===== config.mk =====
export PLATFORM = ihp-sg13g2
export DESIGN_NAME = rom_arbiter
export DESIGN_NICKNAME = d
export VERILOG_FILES = /design/src/rtl/rom_arb_pkg.sv /design/src/rtl/rom_arb_pick.sv /design/src/rtl/rom_arbiter.sv
export SDC_FILE = /design/constraint.sdc
export NUM_CORES = 1
export LEC_CHECK = 0
export BUFFER_PORTS_ARGS = -buffer_cell sg13g2_buf_2
export CAP_MARGIN = 20
export CORE_MARGIN = 20
export CORE_UTILIZATION = 45
export CTS_CLUSTER_SIZE = 6
export DETAILED_ROUTE_END_ITERATION = 12
export PLACE_DENSITY_LB_ADDON = 0.1
export SLEW_MARGIN = 20
export SYNTH_ARGS = -nofsm -noshare
export SYNTH_HDL_FRONTEND = slang
export SYNTH_HIERARCHICAL = 1
export SYNTH_SLANG_ARGS = --single-unit

===== constraint.sdc =====
create_clock -name clk -period 2.2 [get_ports clk]
set_clock_uncertainty 0.1 [all_clocks]
set_input_delay 0.22 -clock clk [delete_from_list [all_inputs] [get_ports clk]]
set_output_delay 0.22 -clock clk [all_outputs]
set_load 0.02 [all_outputs]

===== src/rtl/rom_arb_pkg.sv =====
// rom_arb_pkg: shared defaults and owner encoding for the ROM arbiter.
package rom_arb_pkg;
  localparam int AW_DEF = 5;
  localparam int STARVE_MAX_DEF = 4;
  typedef enum logic [1:0] {OWN_NONE, OWN_IF, OWN_LD} owner_e;
endpackage


===== src/rtl/rom_arb_pick.sv =====
// rom_arb_pick: one-hot grant select between fetch and load requests.
// Ports: if_req/ld_req requests, ld_pri gives load the win on a conflict,
// gnt[0]=fetch grant, gnt[1]=load grant.
module rom_arb_pick (
  input  logic       if_req,
  input  logic       ld_req,
  input  logic       ld_pri,
  output logic [1:0] gnt
);
  always_comb begin
    gnt[1] = ld_req & (ld_pri | ~if_req);
    gnt[0] = if_req & ~gnt[1];
  end
endmodule


===== src/rtl/rom_arbiter.sv =====
// rom_arbiter: two-port (fetch/load) arbiter in front of a combinational ROM.
// Ports: clk, reset_n (async active-low); fetch port if_req/if_addr ->
// if_gnt/if_rvalid/if_rdata/if_err; load port ld_* likewise;
// rom_addr/rom_instr to the ROM. Macro ROM_ARB_RR_EN selects round-robin
// conflict resolution; undefined gives fetch priority with load starvation cap.
module rom_arbiter
  import rom_arb_pkg::*;
#(
  parameter int AW = AW_DEF,
  parameter int STARVE_MAX = STARVE_MAX_DEF
) (
  input  logic          clk,
  input  logic          reset_n,
  input  logic          if_req,
  input  logic [31:0]   if_addr,
  output logic          if_gnt,
  output logic          if_rvalid,
  output logic [31:0]   if_rdata,
  output logic          if_err,
  input  logic          ld_req,
  input  logic [31:0]   ld_addr,
  output logic          ld_gnt,
  output logic          ld_rvalid,
  output logic [31:0]   ld_rdata,
  output logic          ld_err,
  output logic [AW-1:0] rom_addr,
  input  logic [31:0]   rom_instr
);
  logic [1:0] pick_gnt;
  logic ld_pri;
  logic if_bad;
  logic ld_bad;
  logic [AW-1:0] addr_q;
  function automatic logic bad_addr(input logic [31:0] a);
    return (a[1:0] != 2'b0) || ((a >> (AW + 2)) != 32'b0);
  endfunction
`ifdef ROM_ARB_RR_EN
  owner_e last;
  assign ld_pri = last == OWN_IF;
  always_ff @(posedge clk or negedge reset_n)
    if (!reset_n) last <= OWN_LD;
    else if (if_gnt) last <= OWN_IF;
    else if (ld_gnt) last <= OWN_LD;
`else
  localparam int CW = $clog2(STARVE_MAX + 1);
  logic [CW-1:0] cnt;
  assign ld_pri = cnt == CW'(STARVE_MAX);
  always_ff @(posedge clk or negedge reset_n)
    if (!reset_n) cnt <= '0;
    else if (ld_gnt || !ld_req) cnt <= '0;
    else if (if_gnt) cnt <= cnt + 1'b1;
`endif
  rom_arb_pick u_pick (.if_req(if_req), .ld_req(ld_req), .ld_pri(ld_pri), .gnt(pick_gnt));
  // Grants are gated by reset so nothing is accepted while reset is held.
  always_comb begin
    if_gnt = pick_gnt[0] & reset_n;
    ld_gnt = pick_gnt[1] & reset_n;
    if_bad = bad_addr(if_addr);
    ld_bad = bad_addr(ld_addr);
    rom_addr = if_gnt ? if_addr[AW+1:2] : ld_gnt ? ld_addr[AW+1:2] : addr_q;
  end
  always_ff @(posedge clk or negedge reset_n)
    if (!reset_n) begin
      addr_q <= '0;
      if_rvalid <= 1'b0;
      if_rdata <= '0;
      if_err <= 1'b0;
      ld_rvalid <= 1'b0;
      ld_rdata <= '0;
      ld_err <= 1'b0;
    end else begin
      addr_q <= rom_addr;
      if_rvalid <= if_gnt;
      ld_rvalid <= ld_gnt;
      if (if_gnt) begin
        if_rdata <= if_bad ? '0 : rom_instr;
        if_err <= if_bad;
      end
      if (ld_gnt) begin
        ld_rdata <= ld_bad ? '0 : rom_instr;
        ld_err <= ld_bad;
      end
    end
endmodule


==> impl_metrics.ini, run 1 <==
[outcome]
status = finished, violations left
violations = max-fanout violations

[setup_path]
path_max_fanout = 8
worst_ep_arrival_time_ns = 1.65
worst_setup_path_end_kind = output port
crit_type = reg2out
cp-start-kind = flop
required_ns = 1.88

[final_layout]
n_fill_cell = 868
multi_input_comb_area_um2 = 3192
drive_gt1_frac = 0.3052
finalInstanceArea_um2 = 9740
regArea_um2 = 3723
antennaDiodeCount = 0
final_core_util = 0.6025
syn_to_final_growth_pct = 27.93
final_nets = 773

[floorplan]
start_util = 0.4709
taps = 0
dieArea_um2 = 28920
die_y_um = 170.1
die_x_um = 170.1
rows = 33
core_um2 = 16170
num_io_pins = 175

[sta]
finalHoldViolCount = 0
maxSlewHeadroom = 0.7516
fin_crit_sh = 0.8961
setup_viol = 0
worst_slew_pin_slew_ns = 0.6228
tns_ns = 0
rsz0062_at_grt = false
drv_slew = 0
drv_fanout = 1
fmax_mhz = 507.2
layout_setup_ws_ns = 0.2286
fin_crit_ns = 1.971

[route]
wl_um = 20010
first_pass_iters = 4
wl_per_cell_um = 29.64
postRouteAntennaNets = 0
dr_total_vias = 4138
detail_route.iter0.violations = 236
vias_per_cell = 6.130
drc_errors = 0

[synthesis]
synth_area_um2 = 7613
yosysWarnings = 4
seq_area_frac_synth = 0.4890
synthCells = 434
syn_nets = 534
yosysTopAreaCellShare = 0.4890
synth.most_common_cell = dfrbpq_1
ys_top_cells_by_area = dfrbpq_1 49%, and3_1 11%, nand4_1 9.6%
synth_area_per_cell_um2 = 17.54
synth_top_area_cell = dfrbpq_1
ys_seq_elements = 76
ys.flop_type = dfrbpq_1
synth_cell_types = 24
netlist_top_cells_count = 76 x dfrbpq_1, 67 x nand4_1, 66 x nand2_1

[clocking]
postCtsSetupBuffers = 0
htreeDepth = 4
cts-root-buf = buf_4
cts_buffers = 17
cts_tree = built
cts.sinks = 76
clk_path_buf_depth = 2
clk_latency_ns = 0.34
clk_transition_reported_paths_ns = 0.03

[grt]
grt_pass1_vias = 4387
grt_use_total = 0.09460
overflow = 0
grt_pass1_wl_um = 30460
antenna_found_initial = 0
grt_max_degree = 17

[pwr]
vdd_drop_max_v = 0.007056
p_leak_nw = 458.6
power.density_nw_per_um2 = 314.3

[placement]
post-dp-hpwl_um = 16380
io_buffer_count = 174
pre_cts_ws_ns = 0.4955
place_area_um2 = 9177
place_congestion = 0.5990

[job]
drv_cap = 0

[worst_hold_path]
min_path_type = in2reg
## per-stage QoR
stage	power (mW)	hold WS, ns	instances
6_report	3.061	0.04805	675
5_1_grt	3.155	0.009942	675
4_1_cts	3.077	0.005540	673
3_5_place_dp	2.140	0.1773	645
3_3_place_gp	2.135	0.1729	645
2_1_floorplan	2.022	0.2170	434
## flip-flops by register name (all words and copies together), names as in the netlist
| signal | flops |
|---|---|
| if_rdata | 32 |
| ld_rdata | 32 |
| addr_q | 5 |
| cnt | 3 |
| if_err | 1 |
| if_rvalid | 1 |
| ld_err | 1 |
| ld_rvalid | 1 |
## layout make-up
cell class,count,area share
Sequential cell,76,0.3823
Inverter,6,0.003539
Clock buffer,17,0.04024
Clock inverter,4,0.002235
Timing Repair Buffer,269,0.2440
Multi-Input combinational cell,303,0.3277
## layer usage
metal / global-route usage / part of all wire / wire length [um] / vias up
Metal4: 0 / 0.036 / 721 / 0
Metal5: 0 / 0 / 0 / -
Metal3: 0.1616 / 0.48 / 9689 / 110
Metal2: 0.2235 / 0.48 / 9597 / 1896
Metal1: - / - / - / 2132
## where the power goes
group / switching (mW) / internal [mW]
clock: 0.376 / 0.553
sequential: 0.00351 / 1.88
combinational: 0.133 / 0.114
total: 0.512 / 2.55
## logic make-up (layout without fill, tap and decap cells)
logic type                after synthesis  in the layout  synth area share
DFF                                    76             76            0.4890
buffers and inverters                  55            296           0.09175
and+or+nand+nor                       223            223            0.3093
xor gates and xnor gates                3              3          0.005720
AOI/OAI and AO/OA                      67             67           0.08031
muxes                                  10             10           0.02383
## critical path, cell delays in order, from the launching register on
cell,delay [ns]
dfrbpq_1,0.21
nor3_1,0.15
nand2b_1,0.10
and2_1,0.14
nand2_2,0.14
inv_2,0.14
mux2_1,0.20
mux2_1,0.13
buf_2,0.11
## final timing paths
path | start | endpoint | slack (ns) | cells past startpoint
setup / recovery | cnt[0] | rom_addr[4] | 0.23 | 8
hold / removal | rom_instr[16] | if_rdata[16] | 0.05 | 4
setup reg to reg | cnt[0] | ld_rdata[27] | 0.61 | 8
hold reg to reg | if_rdata[28] | if_rdata[28] | 0.18 | 2
max in group asynchronous | reset_n | if_rdata[0] | 1.26 | 5
min in group asynchronous | reset_n | if_rdata[6] | 0.13 | 2
## cells in the final DEF (no fill, tap or decap)
master / synthesis / final
a21oi_1: 1 / 1
a22oi_1: 2 / 2
and2_1: 1 / 1
and3_1: 64 / 64
and4_1: 4 / 4
buf_1: 22 / 79
buf_2: 9 / 180
buf_4: 0 / 1
buf_8: 18 / 17
dfrbpq_1: 76 / 76
dlygate4sd3_1: 0 / 9
inv_1: 6 / 9
inv_2: 0 / 1
mux2_1: 10 / 10
nand2_1: 66 / 66
nand2_2: 1 / 1
nand2b_1: 1 / 1
nand3_1: 1 / 1
nand4_1: 67 / 67
nor2_1: 3 / 3
nor3_1: 1 / 1
nor3_2: 2 / 2
nor4_1: 8 / 8
nor4_2: 4 / 4
o21ai_1: 64 / 64
xnor2_1: 2 / 2
xor2_1: 1 / 1
## what timing repair did
| item | in CTS | in global routing |
|---|---|---|
| endpoints found under the hold margin | 9 | 2 |
| hold buffers | 7 | 2 |
| gates resized for setup | 0 | 1 |
| setup endpoints to repair | 0 | 5 |
No activity file was read; power rests on OpenSTA's default activity.
==> inputs of run 2 (changes only) <==
--- a/config.mk
+++ b/config.mk
@@ -9,9 +9,10 @@
 export CAP_MARGIN = 20
 export CORE_MARGIN = 20
 export CORE_UTILIZATION = 45
+export CTS_BUF_LIST = sg13g2_buf_8
 export CTS_CLUSTER_SIZE = 6
 export DETAILED_ROUTE_END_ITERATION = 12
-export PLACE_DENSITY_LB_ADDON = 0.1
+export PLACE_DENSITY = 0.77
 export SLEW_MARGIN = 20
 export SYNTH_ARGS = -nofsm -noshare
 export SYNTH_HDL_FRONTEND = slang
==> impl_metrics.ini, run 2 (synthesis gave the netlist of run 1 again) <==
[clocking]
clk_path_buf_depth = 2
cts.sinks = 76
htreeDepth = 4
clk_transition_reported_paths_ns = 0.03
cts-resized-gates = 0
cts_buffers = 17
cts_tree = built
clk_latency_ns = 0.22
postCtsSetupBuffers = 0
cts_hold_buf = 0
cts-root-buf = buf_8

[placement]
place_congestion = 0.6375
pre_cts_ws_ns = 0.4513
place_area_um2 = 9101
post-dp-hpwl_um = 16790
io_buffer_count = 174
dp.cells = 637

[pwr]
p_clk_frac = 0.305
internal_power_mw = 2.554
p_leak_nw = 469.2
vdd_drop_max_v = 0.004399
seqPwrFrac = 0.618
p_switching_mw = 0.5017
power.density_nw_per_um2 = 320.9
switching_share = 0.1642
combPwrFrac = 0.077

[sta]
drv_fanout = 1
fmax_mhz = 501.5
setup_viol = 0
drv_slew = 0
maxSlewHeadroom = 0.7823
worst_slew_pin_slew_ns = 0.5459
tns_ns = 0
fin_crit_ns = 1.994
layout_setup_ws_ns = 0.2060
rsz0062_at_grt = false
finalHoldViolCount = 0
fin_crit_sh = 0.9063
holdWs_ns = 0.1059

[setup_path]
cp_common_cell = mux2_1
cp-start-kind = flop
crit_type = reg2out
cp_cell_sequence = nor3_1 -> nand2b_1 -> and2_1 -> nand2_2 -> inv_1 -> mux2_1 -> mux2_1 -> buf_2
required_ns = 1.88
max_stage_delay_ns = 0.21
path_max_fanout = 8
worst_setup_path_end_kind = output port
cp_slowest_cell = dfrbpq_1
worst_ep_arrival_time_ns = 1.67

[outcome]
status = finished, violations left
violations = max-fanout violations

[floorplan]
core_um2 = 16170
start_util = 0.4709
dieArea_um2 = 28920
die_y_um = 170.1
rows = 33
num_io_pins = 175
taps = 0
die_x_um = 170.1

[route]
detail_route.iter0.violations = 267
dr_total_vias = 4188
metal2Wirelength_um = 9068
first_pass_iters = 4
wl_um = 20220
metal3_length_um = 10470
vias_per_cell = 6.365
wl_per_cell_um = 30.73
wl_metal4_um = 688
postRouteAntennaNets = 0
drc_errors = 0

[final_layout]
finalInstanceArea_um2 = 9524
drive_gt1_frac = 0.3085
syn_to_final_growth_pct = 25.10
final_nets = 756
reg_top3 = if_rdata (32), ld_rdata (32), addr_q (5)
final_cells = 658
final_common_cell = buf_2
layout_common_cells = 179 x buf_2, 76 x dfrbpq_1, 73 x buf_1
antennaDiodeCount = 0

[grt]
overflow = 0
grt_pass1_vias = 4282
grt_use_total = 0.09460
antenna_found_initial = 0
grt_max_degree = 17
grt_pass1_wl_um = 30620

[worst_hold_path]
min_path_type = in2reg

[job]
drv_cap = 0
run 2: power groups by stage:
stage | Clock [mW] | Sequential, mW | Combinational, mW
6_report | 0.934 | 1.89 | 0.234
2_1_floorplan | 0 | 1.91 | 0.116
4_1_cts | 0.952 | 1.89 | 0.232
3_5_place_dp | 0 | 1.91 | 0.231
5_1_grt | 1.00 | 1.89 | 0.252
3_3_place_gp | 0 | 1.91 | 0.223
run 2: worst paths after layout:
check                             start           end  cells past startpoint  slack, ns
max                              cnt[0]   rom_addr[3]                      8       0.21
min                              ld_req        cnt[0]                      3       0.11
max reg2reg                      cnt[0]  ld_rdata[27]                      8       0.55
min reg2reg                ld_rdata[19]  ld_rdata[19]                      2       0.18
max in group asynchronous       reset_n   ld_rdata[4]                      5       1.12
min in group asynchronous       reset_n  if_rdata[14]                      2       0.24
run 2: area by class of cell:
| cell class | instances | area, um2 |
|---|---|---|
| flip-flops and latches | 76 | 3723 |
| fillers | 881 | 6643 |
| repair buffers | 252 | 2154 |
| clock inverters | 4 | 21.77 |
| inverters | 6 | 32.66 |
| clock buffers | 17 | 401.0 |
| multi-input cells | 303 | 3192 |
run 2: worst max-delay path, delay by kind of cell, from the launching register on:
kind / cells / cell delay, ns
mux: 2 / 0.35
flops: 1 / 0.21
buf+inv: 2 / 0.32
simple gates: 4 / 0.58
run 2: through the flow:
stage / utilization / power [mW]
after CTS: 0.5891 / 3.072
after global routing: 0.5891 / 3.142
after global placement: 0.5630 / 2.128
final: 0.5891 / 3.056
after detailed placement: 0.5630 / 2.136
after floorplan: - / 2.022
run 2: routing by layer:
metal   global-route usage  part of all wire  vias up
Metal1                   -                 -     2091
Metal2              0.2149              0.45     1963
Metal3              0.1675              0.52      134
Metal4           0.0009537             0.034        0
Metal5                   0                 0        -
==> inputs of run 3 (changes only) <==
--- a/config.mk
+++ b/config.mk
@@ -5,7 +5,7 @@
 export SDC_FILE = /design/constraint.sdc
 export NUM_CORES = 1
 export LEC_CHECK = 0
-export BUFFER_PORTS_ARGS = -buffer_cell sg13g2_buf_2
+export BUFFER_PORTS_ARGS = -buffer_cell sg13g2_buf_4
 export CAP_MARGIN = 20
 export CORE_MARGIN = 20
 export CORE_UTILIZATION = 45
==> impl_metrics.ini, run 3 (synthesis gave the netlist of run 1 again) <==
[floorplan]
rows = 33
taps = 0
num_io_pins = 175
die_x_um = 170.1
core_um2 = 16170
dieArea_um2 = 28920
start_util = 0.4709
die_y_um = 170.1

[final_layout]
finalInstanceArea_um2 = 10480
drive_gt1_frac = 0.3080
final_nets = 757
antennaDiodeCount = 0
multi_input_comb_area_um2 = 3192
n_fill_cell = 794
final_common_cell = buf_4
syn_to_final_growth_pct = 37.63
layout_common_cells = 174 x buf_4, 76 x dfrbpq_1, 74 x buf_1
regArea_um2 = 3723
reg_top3 = if_rdata (32), ld_rdata (32), addr_q (5)

[route]
drc_errors = 0
postRouteAntennaNets = 0
vias_per_cell = 6.182
wl_per_cell_um = 31.14
first_pass_iters = 4
wl_um = 20520
detail_route.iter0.violations = 260
wl_metal4_um = 433
metal2Wirelength_um = 9285
dr_total_vias = 4074
metal3_length_um = 10770

[job]
drv_cap = 0

[sta]
maxSlewHeadroom = 0.7640
fmax_mhz = 530.3
setup_viol = 0
rsz0062_at_grt = false
fin_crit_ns = 1.886
finalHoldViolCount = 0
fin_crit_sh = 0.8572
drv_fanout = 1
drv_slew = 0
worst_slew_pin_slew_ns = 0.5917
tns_ns = 0

[pwr]
p_leak_nw = 442.3
vdd_drop_max_v = 0.003703
power.density_nw_per_um2 = 297.2

[placement]
io_buffer_count = 174
place_area_um2 = 10060
place_congestion = 0.6237
post-dp-hpwl_um = 17010

[clocking]
clk_path_buf_depth = 2
cts-resized-gates = 0
postCtsSetupBuffers = 0
clk_transition_reported_paths_ns = 0.03
cts_hold_buf = 0
htreeDepth = 4
cts.sinks = 76
cts_tree = built
cts_buffers = 17
clk_latency_ns = 0.23
cts-root-buf = buf_8

[setup_path]
crit_type = reg2out
path_max_fanout = 8
worst_setup_path_end_kind = output port
worst_ep_arrival_time_ns = 1.57
required_ns = 1.88
cp-start-kind = flop

[grt]
grt_pass1_vias = 4250
antenna_found_initial = 0
grt_pass1_wl_um = 30920
grt_use_total = 0.09668
grt_max_degree = 17
overflow = 0

[worst_hold_path]
min_path_type = in2reg

[outcome]
violations = max-fanout violations
status = finished, violations left
==> run 3: worst paths after layout <==
kind | from | to | slack (ns) | cells after the start
worst min-delay path | ld_req | cnt[0] | 0.09 | 3
worst min register to register | ld_rdata[2] | ld_rdata[2] | 0.18 | 2
worst max register to register | cnt[0] | if_rdata[5] | 0.60 | 8
min in group asynchronous | reset_n | cnt[2] | 0.21 | 2
worst max-delay path | cnt[0] | rom_addr[4] | 0.31 | 8
max in group asynchronous | reset_n | addr_q[3] | 1.03 | 5
==> run 3: stage by stage <==
| step | utilization | hold WS, ns | std cells | total power, mW | setup slack, ns |
|---|---|---|---|---|---|
| floorplan | - | 0.2170 | 434 | 2.022 | 0.6350 |
| global placement | 0.6220 | 0.1768 | 638 | 2.176 | 0.5604 |
| detailed placement | 0.6220 | 0.1781 | 638 | 2.182 | 0.5534 |
| CTS | 0.6481 | 0.07766 | 659 | 3.123 | 0.2968 |
| global route | 0.6481 | 0.07448 | 659 | 3.199 | 0.1454 |
| finish | 0.6481 | 0.08864 | 659 | 3.114 | 0.3143 |
==> run 3: metal layers <==
metal / part of all wire / global-route usage
Metal3: 0.53 / 0.1755
Metal2: 0.45 / 0.2149
Metal5: 0.0012 / 0
Metal4: 0.021 / 0
==> run 3: cell type report <==
| type | count | share of cell area |
|---|---|---|
| sequential | 76 | 0.3553 |
| multi-input combinational | 303 | 0.3046 |
| timing repair buffer | 253 | 0.2966 |
| clock buffer | 17 | 0.03827 |
| inverter | 6 | 0.003117 |
| clock inverter | 4 | 0.002078 |
==> run 3: worst max-delay path: stages (launching register included) <==
cell and delay [ns]:
dfrbpq_1 0.20, nor3_1 0.14, nand2b_1 0.10, and2_1 0.16
nand2_2 0.12, inv_1 0.18, mux2_1 0.21, mux2_1 0.14
buf_4 0.09
==> run 3: power breakdown <==
group	internal [mW]	switching (mW)
Sequential	1.88	0.00413
Combinational	0.148	0.130
Clock	0.567	0.380
Total	2.60	0.514
